==> src/rtl/tile_dma_pkg.sv <==
// Shared constants for the tile-attribute DMA: register map, CTRL bit
// positions and tile geometry common to the video unit and software.
package tile_dma_pkg;

  // Attribute RAM depth in bytes and the visible tile grid it backs
  localparam int TATTR_BYTES   = 512;
  localparam int TILES_X       = 25;
  localparam int TILES_Y       = 19;
  localparam int TILES_VISIBLE = TILES_X * TILES_Y;  // 475

  // Register window offsets
  localparam logic [1:0] REG_SRC  = 2'd0;
  localparam logic [1:0] REG_DST  = 2'd1;
  localparam logic [1:0] REG_LEN  = 2'd2;
  localparam logic [1:0] REG_CTRL = 2'd3;

  // CTRL bit indices (write: start/abort self-clear, done is write-1-to-clear;
  // read: bit 0 reports busy instead of start)
  localparam int CTRL_START   = 0;
  localparam int CTRL_BUSY    = 0;
  localparam int CTRL_WAIT_VB = 1;
  localparam int CTRL_IRQ_EN  = 2;
  localparam int CTRL_ABORT   = 3;
  localparam int CTRL_DONE    = 4;

endpackage

==> src/rtl/tile_dma_if.sv <==
// Memory read bus plus attribute RAM write port seen by the DMA engine.
interface tile_dma_if #(
  parameter int ADDR_WIDTH = 32,
  parameter int TA_W       = 9
);
  logic                  mem_req;
  logic [ADDR_WIDTH-1:0] mem_addr;
  logic                  mem_ready;
  logic [7:0]            mem_rdata;
  logic [TA_W-1:0]       tattr_addr;
  logic [7:0]            tattr_wdata;
  logic                  tattr_wenable;

  // DMA engine side
  modport master (
    output mem_req, mem_addr, tattr_addr, tattr_wdata, tattr_wenable,
    input  mem_ready, mem_rdata
  );

  // Memory / video-unit side
  modport slave (
    input  mem_req, mem_addr, tattr_addr, tattr_wdata, tattr_wenable,
    output mem_ready, mem_rdata
  );
endinterface

==> src/rtl/tile_dma.sv <==
// Tile-attribute copy engine: reads bytes from system memory one at a time
// and writes them into the video unit's attribute RAM, optionally waiting
// for vertical blank before the first read.
module tile_dma
  import tile_dma_pkg::*;
#(
  parameter int ADDR_WIDTH = 32,   // at most 32 (SRC is loaded from reg_wdata)
  parameter int TATTR_SIZE = TATTR_BYTES,
  parameter int LEN_WIDTH  = 10
) (
  input  logic        clk,
  input  logic        rst_n,
  input  logic [1:0]  reg_addr,
  input  logic [31:0] reg_wdata,
  input  logic        reg_wenable,
  output logic [31:0] reg_rdata,
  input  logic        vblank,
  tile_dma_if.master  bus,
  output logic        irq
);

  localparam int TA_W = $clog2(TATTR_SIZE);

  typedef enum logic [1:0] {S_IDLE, S_WAIT_VB, S_READ, S_WRITE} state_t;

  state_t                r_state;
  logic [ADDR_WIDTH-1:0] r_src, r_cur_src;
  logic [TA_W-1:0]       r_dst, r_cur_dst;
  logic [LEN_WIDTH-1:0]  r_len, r_remaining;
  logic                  r_wait_vb, r_irq_en, r_done;
  logic                  r_abort_pend, r_mem_req, r_twen;
  logic [7:0]            r_data;

  logic w_busy, w_ctrl_wr, w_start, w_abort, w_clr_done, w_cfg_wr;

  assign w_busy     = (r_state != S_IDLE);
  assign w_ctrl_wr  = reg_wenable && (reg_addr == REG_CTRL);
  assign w_start    = w_ctrl_wr && reg_wdata[CTRL_START];
  assign w_abort    = w_ctrl_wr && reg_wdata[CTRL_ABORT];
  assign w_clr_done = w_ctrl_wr && reg_wdata[CTRL_DONE];
  assign w_cfg_wr   = reg_wenable && !w_busy;

  // Programmable registers; transfer parameters are frozen while busy
  always_ff @(posedge clk or negedge rst_n) begin
    if (!rst_n) begin
      r_src     <= '0;
      r_dst     <= '0;
      r_len     <= '0;
      r_wait_vb <= 1'b0;
      r_irq_en  <= 1'b0;
    end else begin
      if (w_cfg_wr) begin
        case (reg_addr)
          REG_SRC: r_src <= reg_wdata[ADDR_WIDTH-1:0];
          REG_DST: r_dst <= reg_wdata[TA_W-1:0];
          REG_LEN: r_len <= reg_wdata[LEN_WIDTH-1:0];
          default: ;
        endcase
      end
      if (w_ctrl_wr) begin
        r_wait_vb <= reg_wdata[CTRL_WAIT_VB];
        r_irq_en  <= reg_wdata[CTRL_IRQ_EN];
      end
    end
  end

  // Transfer FSM with working counters and registered bus outputs
  always_ff @(posedge clk or negedge rst_n) begin
    if (!rst_n) begin
      r_state      <= S_IDLE;
      r_cur_src    <= '0;
      r_cur_dst    <= '0;
      r_remaining  <= '0;
      r_done       <= 1'b0;
      r_abort_pend <= 1'b0;
      r_mem_req    <= 1'b0;
      r_twen       <= 1'b0;
      r_data       <= '0;
    end else begin
      r_twen <= 1'b0;
      // Clear first so a start in the same write can re-set done (LEN=0)
      if (w_clr_done) r_done <= 1'b0;
      case (r_state)
        S_IDLE: begin
          if (w_start) begin
            if (r_len == '0) begin
              r_done <= 1'b1;
            end else begin
              r_cur_src    <= r_src;
              r_cur_dst    <= r_dst;
              r_remaining  <= r_len;
              r_abort_pend <= 1'b0;
              // The start write carries the wait_vb bit that is in effect
              if (reg_wdata[CTRL_WAIT_VB]) begin
                r_state <= S_WAIT_VB;
              end else begin
                r_state   <= S_READ;
                r_mem_req <= 1'b1;
              end
            end
          end
        end
        S_WAIT_VB: begin
          if (w_abort) begin
            r_state <= S_IDLE;
          end else if (vblank) begin
            r_state   <= S_READ;
            r_mem_req <= 1'b1;
          end
        end
        S_READ: begin
          // A request cannot be withdrawn; remember the abort until ready
          if (w_abort) r_abort_pend <= 1'b1;
          if (bus.mem_ready) begin
            r_mem_req <= 1'b0;
            if (r_abort_pend || w_abort) begin
              r_state      <= S_IDLE;
              r_abort_pend <= 1'b0;
            end else begin
              r_data  <= bus.mem_rdata;
              r_state <= S_WRITE;
              r_twen  <= 1'b1;
            end
          end
        end
        S_WRITE: begin
          r_cur_src   <= r_cur_src + ADDR_WIDTH'(1);
          r_cur_dst   <= r_cur_dst + TA_W'(1);
          r_remaining <= r_remaining - LEN_WIDTH'(1);
          if (w_abort) begin
            r_state <= S_IDLE;
          end else if (r_remaining == LEN_WIDTH'(1)) begin
            r_done  <= 1'b1;
            r_state <= S_IDLE;
          end else begin
            r_state   <= S_READ;
            r_mem_req <= 1'b1;
          end
        end
        default: r_state <= S_IDLE;
      endcase
    end
  end

  assign bus.mem_req       = r_mem_req;
  assign bus.mem_addr      = r_cur_src;
  assign bus.tattr_addr    = r_cur_dst;
  assign bus.tattr_wdata   = r_data;
  assign bus.tattr_wenable = r_twen;
  assign irq               = r_done & r_irq_en;

  // Register read mux
  always_comb begin
    reg_rdata = '0;
    case (reg_addr)
      REG_SRC: reg_rdata = 32'(r_src);
      REG_DST: reg_rdata = 32'(r_dst);
      REG_LEN: reg_rdata = 32'(r_len);
      default: begin
        reg_rdata[CTRL_BUSY]    = w_busy;
        reg_rdata[CTRL_WAIT_VB] = r_wait_vb;
        reg_rdata[CTRL_IRQ_EN]  = r_irq_en;
        reg_rdata[CTRL_DONE]    = r_done;
      end
    endcase
  end

endmodule

==> src/flat_wrapper.sv <==
// flat-port wrapper written by rule: the top's interface ports become plain ports
module tile_dma_flat import tile_dma_pkg::*;
#(
  parameter int ADDR_WIDTH = 32,                                               
  parameter int TATTR_SIZE = TATTR_BYTES,
  parameter int LEN_WIDTH  = 10
)
  (clk, rst_n, reg_addr, reg_wdata, reg_wenable, reg_rdata, vblank, irq, bus_mem_req, bus_mem_addr, bus_tattr_addr, bus_tattr_wdata, bus_tattr_wenable, bus_mem_ready, bus_mem_rdata);
  tile_dma_if #(.ADDR_WIDTH(ADDR_WIDTH), .TA_W(9)) bus_i ();
  input  logic clk;
  input  logic rst_n;
  input  logic [1:0] reg_addr;
  input  logic [31:0] reg_wdata;
  input  logic reg_wenable;
  output logic [31:0] reg_rdata;
  input  logic vblank;
  output logic irq;
  output wire logic [$bits(bus_i.mem_req)-1:0] bus_mem_req;
  output wire logic [$bits(bus_i.mem_addr)-1:0] bus_mem_addr;
  output wire logic [$bits(bus_i.tattr_addr)-1:0] bus_tattr_addr;
  output wire logic [$bits(bus_i.tattr_wdata)-1:0] bus_tattr_wdata;
  output wire logic [$bits(bus_i.tattr_wenable)-1:0] bus_tattr_wenable;
  input wire logic [$bits(bus_i.mem_ready)-1:0] bus_mem_ready;
  input wire logic [$bits(bus_i.mem_rdata)-1:0] bus_mem_rdata;
  assign bus_mem_req = bus_i.mem_req;
  assign bus_mem_addr = bus_i.mem_addr;
  assign bus_tattr_addr = bus_i.tattr_addr;
  assign bus_tattr_wdata = bus_i.tattr_wdata;
  assign bus_tattr_wenable = bus_i.tattr_wenable;
  assign bus_i.mem_ready = bus_mem_ready;
  assign bus_i.mem_rdata = bus_mem_rdata;
  tile_dma #(.ADDR_WIDTH(ADDR_WIDTH), .TATTR_SIZE(TATTR_SIZE), .LEN_WIDTH(LEN_WIDTH)) u_core (.clk(clk), .rst_n(rst_n), .reg_addr(reg_addr), .reg_wdata(reg_wdata), .reg_wenable(reg_wenable), .reg_rdata(reg_rdata), .vblank(vblank), .bus(bus_i), .irq(irq));
endmodule
==> config.mk <==
export PLATFORM = asap7
export DESIGN_NAME = tile_dma_flat
export DESIGN_NICKNAME = d
export VERILOG_FILES = /design/src/rtl/tile_dma_pkg.sv /design/src/rtl/tile_dma_if.sv /design/src/rtl/tile_dma.sv /design/src/flat_wrapper.sv
export SDC_FILE = /design/constraint.sdc
export NUM_CORES = 1
export LEC_CHECK = 0
export ABC_AREA = 1
export ABC_CLOCK_PERIOD_IN_PS = 300
export BUFFER_PORTS_ARGS = -buffer_cell BUFx2_ASAP7_75t_R
export CAP_MARGIN = 20
export CORE_UTILIZATION = 59
export CORNER = BC
export CTS_CLUSTER_SIZE = 16
export DETAILED_ROUTE_END_ITERATION = 7
export GPL_ROUTABILITY_DRIVEN = 0
export PLACE_DENSITY = 0.92
export SLEW_MARGIN = 30
export SYNTH_ARGS = -nofsm -noshare
export SYNTH_HDL_FRONTEND = slang
export SYNTH_SLANG_ARGS = --single-unit
export TNS_END_PERCENT = 5
==> constraint.sdc <==
# times in ps, capacitances in fF
create_clock -name clk -period 300 [get_ports clk]
set_input_delay 0 -clock clk [delete_from_list [all_inputs] [get_ports clk]]
set_output_delay 0 -clock clk [all_outputs]
set_load 0.5 [all_outputs]
==> impl_metrics.toml, run 1 <==
[outcome]
status = "finished clean"

[route]
route.m3.wl_um = 1580
drt-m2-wl_um = 909
drt-pass1-iter-count = 4
first_iter_violations = 184
antenna_left = 0
vias = 10100
via_per_inst = 6.89
drc = 0
dr_wl_m4_um = 479
wl_per_cell_um = 2.12
wirelength_um = 3090

[synth]
yosysSeqAreaShare_pct = 38.4
yosys_warnings = 1
ys_async_sr_fraction_pct = 100
netlist_instances = 932
ys.flop_type = "DFFASRHQNx1"
ys_types = 30
netlist_area_um2 = 117
avgSynthCellArea_um2 = 0.125
ys_ff_latch = 118

[timing]
rsz0062_at_grt = "no"
finalCritPeriodShare_pct = 91.3
clock-skew-final_ps = 4.78
worst_pin_slew_ps = 151
finalSetupViolCount = 0
setup_slack_ps = 26.0
setup_tns_ps = 0
hold_viol = 0
fmax_ghz = 3.65
slew_headroom_pct = 52.8
fin_crit_ps = 274
slew_viol_final = 0

[power_and_ir_drop]
vdd_ir_drop_max_mv = 8.65
powerDensity_nw_per_um2 = 28500
fin_total_pwr_mw = 4.28
p_leak_nw = 75.9

[critical_path]
cp.arrival_ps = 325
crit_buf_inv = 3
critPathMaxStageDelay_ps = 62
start_kind = "flip-flop"
required_ps = 351
path_class = "reg -> reg"
cp_cell_sequence = "NAND2x2 > NOR3x1 > NAND2x1 > OAI21x1 > BUFx3 > NOR2x1 > NAND2x1 > BUFx2 > OAI21x1 > BUFx2"
end_kind = "flip-flop"
cp_max_fo = 18
critical-path-top-delay-family = "simple AND/OR/NAND/NOR gates"
worst_path_max_delay_cell = "DFFASRHQNx1"

[placed_design]
dpl_worst_slack_ps = 41.5
io_buffer_count = 130
hpwl_um = 1920

[floorplanning]
fp.coreArea_um2 = 193
dieArea_um2 = 258
die_w_um = 16.1
rows = 51
start_util_pct = 60.5
die_h_um = 16.1
ioPinCount = 131

[clock_tree]
path_clk_slew_ps = 12
cts_tree = "done"
clockRootBuffer = "BUFx4"
cts_hold_buf = 177
clk_latency_ps = 63
cts.sinks = 118
post-cts-setup-buffer-count = 0
cts-buffers-inserted = 17
max-clock-path-buffers = 2
htree_num_levels = 4
post_cts_resized = 0

[finish]
final_cell_mix = "309 x BUFx2, 141 x INVx1, 121 x NAND2x1"
final_nets = 1394
fillers = 778
diodes = 0
area_growth_pct = 28.8
drive_above_1_share_pct = 34.5
final_common_cell = "BUFx2"

[global_route]
grt_overflow = 0
first_global_vias = 9425
grt_first_pass_wirelength_um = 4890
grtUsageTotal_pct = 14.7
grt_max_degree = 93

[min_path]
hp-class = "in -> reg"

[job]
drv_cap = 0
==> state kept, by name (all words and copies together) (netlist names) <==
register / flops
u_core.r_abort_pend: 1
u_core.bus.mem_req: 1
u_core.r_state: 2
u_core.bus.tattr_addr: 9
u_core.r_wait_vb: 1
u_core.bus.tattr_wdata: 8
u_core.r_irq_en: 1
u_core.bus.mem_addr: 32
u_core.r_remaining: 10
u_core.r_len: 10
u_core.r_done: 1
u_core.bus.tattr_wenable: 1
u_core.r_src: 32
u_core.r_dst: 9
==> power by group <==
group	switching [mW]	internal [mW]	leakage, nW
clock	0.292	0.358	4.27
combinational	1.31	1.06	58.2
sequential	0.279	0.983	13.4
==> layer usage <==
layer	GRT usage [%]	vias up	part of all wire [%]
M7	0	-	0
M6	0	0	0
M5	4.24	0	3.9
M4	5.11	153	15
M3	30.9	1011	51
M2	31.4	5255	29
M1	-	3653	-
==> cell usage after synthesis (4+ instances only) <==
cell,instances,share of area (%)
XOR2x2,14,1.9
AOI21x1,27,2.7
NAND3x1,10,1.4
AND2x2,74,5.6
BUFx3,6,0.45
BUFx6f,4,0.50
DFFASRHQNx1,118,38
AND3x1,39,2.9
NOR3x1,17,2.3
OAI21x1,63,6.3
BUFx2,32,2.0
NOR2x1,116,8.7
AO22x1,8,0.90
AOI22x1,8,1.0
INVx1,142,5.3
OA21x2,15,1.3
AO21x1,95,7.1
AND4x1,5,0.44
AO21x2,5,0.44
NAND2x1,121,9.1
==> through the flow <==
stage	cell area [um^2]	cells	hold slack, ps	utilization [%]
4_1_cts	150	1459	0.261	77.9
6_report	150	1461	1.14	78.0
5_1_grt	150	1461	0.305	78.0
3_5_place_dp	132	1251	16.7	68.6
2_1_floorplan	122	1049	-16.9	-
3_3_place_gp	132	1251	16.1	68.6
==> final timing paths <==
check / startpoint / end / cells past startpoint / slack (ps)
max reg2reg: u_core.r_state[1]$_DFFE_PN0P_ / u_core.r_state[1]$_DFFE_PN0P_ / 10 / 26
min: reg_wdata[1] / u_core.r_dst[1]$_DFFE_PN0P_ / 6 / 1
min reg2reg: u_core.r_remaining[3]$_DFFE_PN0P_ / u_core.r_remaining[3]$_DFFE_PN0P_ / 1 / 46
max: u_core.r_state[1]$_DFFE_PN0P_ / u_core.r_state[1]$_DFFE_PN0P_ / 10 / 26
min in group asynchronous: rst_n / u_core.r_len[1]$_DFFE_PN0P_ / 6 / 5
max in group asynchronous: rst_n / u_core.bus.tattr_addr[6]$_DFFE_PN0P_ / 7 / 215
==> final cells by class <==
type / count / area, um^2 / share of cell area [%]
multi-input combinational: 627 / 62.2 / 41.4
tie: 118 / 5.16 / 3.44
tap: 102 / 2.97 / 1.98
inverter: 144 / 6.34 / 4.22
timing repair buffer: 321 / 23.9 / 15.9
sequential: 118 / 44.7 / 29.8
clock buffer: 18 / 3.54 / 2.36
clock inverter: 13 / 1.40 / 0.932
==> worst reg2reg max path, delay by kind of cell, from the launching register on <==
kind / cells / stage delay, ps
buffers and inverters: 3 / 64
AND/OR/NAND/NOR: 5 / 114
flip-flops: 1 / 62
AO/OA/AOI/OAI: 2 / 21
==> cell families after synthesis <==
group	Yosys count	share of synthesized area (%)
DFF	118	38.4
other	1	0.0375
AOI/OAI and AO/OA	223	20.0
xor gates and xnor gates	15	2.06
and+or+nand+nor	389	31.1
buffers and inverters	186	8.38
(Power assumes the default switching activity.)
==> run 2: changes to the inputs <==
- CORE_ASPECT_RATIO: unset -> 1.75
- CTS_BUF_LIST: unset -> BUFx8_ASAP7_75t_R BUFx16f_ASAP7_75t_R
==> impl_metrics.toml, run 2 (synthesized netlist as in run 1, its figures left out) <==
[critical_path]
rrSetupSlack_ps = 30
start_kind = "flip-flop"
worst_path_max_delay_cell = "DFFASRHQNx1"
path_common_cell = "OAI21x1"
required_ps = 342
path_class = "reg -> reg"
cp.arrival_ps = 313
critPathMaxStageDelay_ps = 63
end_kind = "flip-flop"
cp_max_fo = 18
cp_cell_sequence = "NAND2x2 > NOR3x1 > NAND2x1 > OAI21x1 > BUFx3 > INVx1 > OAI21x1 > AOI22x1"

[power_and_ir_drop]
p_int_mw = 2.62
p_leak_nw = 78.6
powerDensity_nw_per_um2 = 29700
switching_share_pct = 42.4
pwr-share-clk_pct = 19.6
seq_power_share_pct = 27.6
vdd_ir_drop_max_mv = 11.7
power_switching_mw = 1.93
fin_total_pwr_mw = 4.55
power_frac_comb_pct = 52.9

[finish]
area_growth_pct = 31.4
final_cell_mix = "296 x BUFx2, 141 x INVx1, 121 x NAND2x1"
final_common_cell = "BUFx2"
diodes = 0
final_nets = 1387
drive_above_1_share_pct = 34.2
design_area_um2 = 153

[floorplanning]
fp.coreArea_um2 = 194
die_h_um = 20.6
die_w_um = 12.6
dieArea_um2 = 260
rows = 68
start_util_pct = 60.0
ioPinCount = 131

[route]
drc = 0
route.m3.wl_um = 1860
wirelength_um = 3260
drt-pass1-iter-count = 4
vias = 10300
antenna_left = 0
via_per_inst = 6.92
dr_wl_m4_um = 371
drt-m2-wl_um = 863
wl_per_cell_um = 2.19
first_iter_violations = 279

[global_route]
first_global_vias = 9696
grt_overflow = 0
grt_first_pass_wirelength_um = 4990
grtUsageTotal_pct = 14.9
grt_max_degree = 70

[clock_tree]
clockRootBuffer = "BUFx8"
cts.sinks = 118
cts_tree = "done"
max-clock-path-buffers = 2
cts-buffers-inserted = 17
clk_latency_ps = 59
htree_num_levels = 4
path_clk_slew_ps = 10

[timing]
fmax_ghz = 3.70
finalSetupViolCount = 0
slew_headroom_pct = 58.5
slew_viol_final = 0
setup_tns_ps = 0
clock-skew-final_ps = 4.73
hold_viol = 0
fin_crit_ps = 270
worst_pin_slew_ps = 133
rsz0062_at_grt = "no"
finalCritPeriodShare_pct = 90.2

[outcome]
status = "finished clean"

[job]
drv_cap = 0

[min_path]
hp-class = "in -> reg"

[placed_design]
hpwl_um = 2040
io_buffer_count = 130
dpl_cell_area_um2 = 134
==> run 2: power groups by stage <==
stage | clock [mW] | sequential [mW] | combinational [mW]
finish | 0.890 | 1.25 | 2.40
global placement | 0 | 1.24 | 2.16
floorplan | 0 | 1.19 | 1.85
detailed placement | 0 | 1.25 | 2.19
global route | 0.907 | 1.26 | 2.48
CTS | 0.884 | 1.24 | 2.34
==> run 2: what timing repair did <==
action                     4_1_cts  5_1_grt
setup endpoints to repair        0        0
hold buffers                   166        1
gates resized for setup          0        0
setup buffers                    0        0
hold endpoints to repair       136       16
==> run 2: per-stage QoR <==
stage	worst slack (ps)	instances	util (%)	hold slack (ps)
final	29.5	1489	78.8	1.78
after CTS	33.8	1486	78.5	0.0377
after floorplan	73.4	1049	-	-16.9
after global placement	45.6	1288	68.7	17.6
after global routing	24.7	1489	78.8	1.49
after detailed placement	41.0	1288	68.7	17.4
==> run 2: worst paths after layout <==
check                                                     from                                    to  depth (start not counted)
setup reg to reg                 u_core.r_state[1]$_DFFE_PN0P_   u_core.bus.mem_addr[15]$_DFFE_PN0P_                          8
min in group asynchronous                                rst_n  u_core.bus.tattr_addr[4]$_DFFE_PN0P_                          6
max in group asynchronous                                rst_n        u_core.bus.mem_req$_DFFE_PN0P_                          8
setup / recovery                 u_core.r_state[1]$_DFFE_PN0P_   u_core.bus.mem_addr[15]$_DFFE_PN0P_                          8
hold / removal                                    reg_wdata[5]           u_core.r_src[5]$_DFFE_PN0P_                          6
hold reg to reg            u_core.bus.mem_addr[15]$_DFFE_PN0P_   u_core.bus.mem_addr[15]$_DFFE_PN0P_                          1
==> run 2: layout make-up <==
cell class / count / area, um^2
Clock buffer: 20 / 5.83
Clock inverter: 12 / 0.933
Fill cell: 732 / 41.2
Inverter: 144 / 6.34
Multi-Input combinational cell: 627 / 62.2
Sequential cell: 118 / 44.7
Tap cell: 136 / 3.97
Tie cell: 118 / 5.16
Timing Repair Buffer: 314 / 24.0
==> run 2: critical path, delay by kind of cell (launching register included) <==
kind            cells  cell delay, ps
compound gates      3              43
buf+inv             2              72
flops               1              63
simple gates        3              71
==> run 2: metal layers <==
| metal | vias up | share of wire [%] | track usage, % |
|---|---|---|---|
| M1 | 3640 | - | - |
| M2 | 5483 | 26 | 28.3 |
| M3 | 1018 | 57 | 34.9 |
| M4 | 166 | 11 | 2.96 |
| M5 | 0 | 4.9 | 5.41 |
| M6 | 0 | 0 | 0 |
| M7 | - | 0 | 0 |
==> run 3: changes to the inputs <==
- ABC_CLOCK_PERIOD_IN_PS: 300 -> 340
- CORE_MARGIN: unset -> 1
- CORE_UTILIZATION: 59 -> 60
- PLACE_DENSITY: 0.92 -> 0.93
- clock period: 300 -> 340 ps (I/O delays scaled with it)
==> impl_metrics.toml, run 3 (synthesized netlist as in run 1, its figures left out) <==
[floorplanning]
die_h_um = 20.4
ioPinCount = 131
start_util_pct = 60.6
rows = 68
fp.coreArea_um2 = 192
dieArea_um2 = 256
die_w_um = 12.5

[finish]
area_growth_pct = 30.2
post-route-util_pct = 78.9
diodes = 0
design_area_um2 = 152
drive_above_1_share_pct = 33.6
final_nets = 1378
instances_no_fill = 1478
seqCellArea_um2 = 44.7
fillers = 745
final_common_cell = "BUFx2"
multi_input_area_um2 = 62.2
final_cell_mix = "294 x BUFx2, 142 x INVx1, 121 x NAND2x1"

[power_and_ir_drop]
vdd_ir_drop_max_mv = 10.5
fin_total_pwr_mw = 3.99
powerDensity_nw_per_um2 = 26300
p_leak_nw = 77.2

[outcome]
status = "finished clean"

[route]
antenna_left = 0
via_per_inst = 6.81
wirelength_um = 3200
drt-pass1-iter-count = 5
wl_per_cell_um = 2.17
drc = 0
first_iter_violations = 248
vias = 10100

[critical_path]
reg2reg_depth = 8
start_kind = "flip-flop"
path_class = "reg -> reg"
end_kind = "flip-flop"
r2r_start = "u_core.r_state[0]$_DFFE_PN0P_"
rrSetupSlack_ps = 34
required_ps = 380
r2r_end = "u_core.r_remaining[3]$_DFFE_PN0P_"
cp_max_fo = 24
cp.arrival_ps = 346

[clock_tree]
cts.sinks = 118
clk_latency_ps = 61
clockRootBuffer = "BUFx8"
path_clk_slew_ps = 9
htree_num_levels = 4
cts-buffers-inserted = 17
cts_tree = "done"
post-cts-setup-buffer-count = 0
max-clock-path-buffers = 2
post_cts_resized = 0

[min_path]
hp-class = "in -> reg"
hp-start = "reg_wdata[9]"
worstHoldPathCells = 7
hold_end = "u_core.r_src[9]$_DFFE_PN0P_"

[timing]
worst_pin_slew_ps = 156
finalSetupViolCount = 0
fin_crit_ps = 306
slew_headroom_pct = 51.4
hold_viol = 0
finalCritPeriodShare_pct = 89.9
clock-skew-final_ps = 7.23
setup_tns_ps = 0
fmax_ghz = 3.27
rsz0062_at_grt = "no"
slew_viol_final = 0

[placed_design]
io_buffer_count = 130
dp.cells = 1284
dpl_cell_area_um2 = 133
hpwl_um = 2040

[global_route]
grt_first_pass_wirelength_um = 4920
grt_max_degree = 55
grt_overflow = 0
grtUsageTotal_pct = 15.5
first_global_vias = 9584

[job]
drv_cap = 0
## run 3: stage by stage
step	hold slack (ps)	worst slack, ps
global route	1.70	28.2
finish	0.547	34.4
global placement	19.2	57.9
detailed placement	19.1	54.0
CTS	0.198	46.9
floorplan	-16.9	113
## run 3: what timing repair did
action / CTS / global route
hold endpoints to repair: 107 / 0
endpoints found under the setup margin: 0 / 0
hold buffers: 164 / 0
## run 3: cell type report
class / instances / area share (%)
clock buffers: 21 / 3.96
inverters: 144 / 4.18
clock inverters: 9 / 0.423
flip-flops and latches: 118 / 29.5
well taps: 136 / 2.61
repair buffers: 305 / 15.0
tie cells: 118 / 3.40
multi-input cells: 627 / 41.0
## run 3: worst max-delay path: stages, from the launching register on
cell         delay, ps
DFFASRHQNx1         60
INVx1               30
NAND2x2             19
NAND2x1             19
INVx2               38
NOR2x2              45
BUFx6f              33
AND2x2              22
AOI21x1              9
## run 3: metal layers
metal	GRT usage, %	vias to the layer above	share of wire [%]	wire (um)
M1	-	3620	-	-
M6	0	0	0	0
M4	3.87	168	13	403
M3	36.0	951	57	1820
M7	0	-	0	0
M5	5.23	0	5.2	167
M2	29.5	5319	25	813
## run 3: how the worst max path moves through the flow
stage	startpoint	end	slack, ps	cells past startpoint
after global placement	u_core.r_state[0]$_DFFE_PN0P_	u_core.r_remaining[3]$_DFFE_PN0P_	58	8
final	u_core.r_state[0]$_DFFE_PN0P_	u_core.r_remaining[3]$_DFFE_PN0P_	34	8
after global routing	u_core.r_state[0]$_DFFE_PN0P_	u_core.r_remaining[3]$_DFFE_PN0P_	28	8
after CTS	u_core.r_state[0]$_DFFE_PN0P_	u_core.r_remaining[3]$_DFFE_PN0P_	47	8
after detailed placement	u_core.r_state[0]$_DFFE_PN0P_	u_core.r_remaining[3]$_DFFE_PN0P_	54	8
after floorplan	u_core.r_state[0]$_DFFE_PN0P_	u_core.bus.mem_addr[1]$_DFFE_PN0P_	113	7
## run 3: power by group
group          total (mW)  switching (mW)  leakage (nW)  internal [mW]
Clock               0.783           0.270          6.40          0.513
Sequential           1.11           0.243          13.4          0.869
Combinational        2.09            1.17          57.4          0.927
Total                3.99            1.68          77.2           2.31
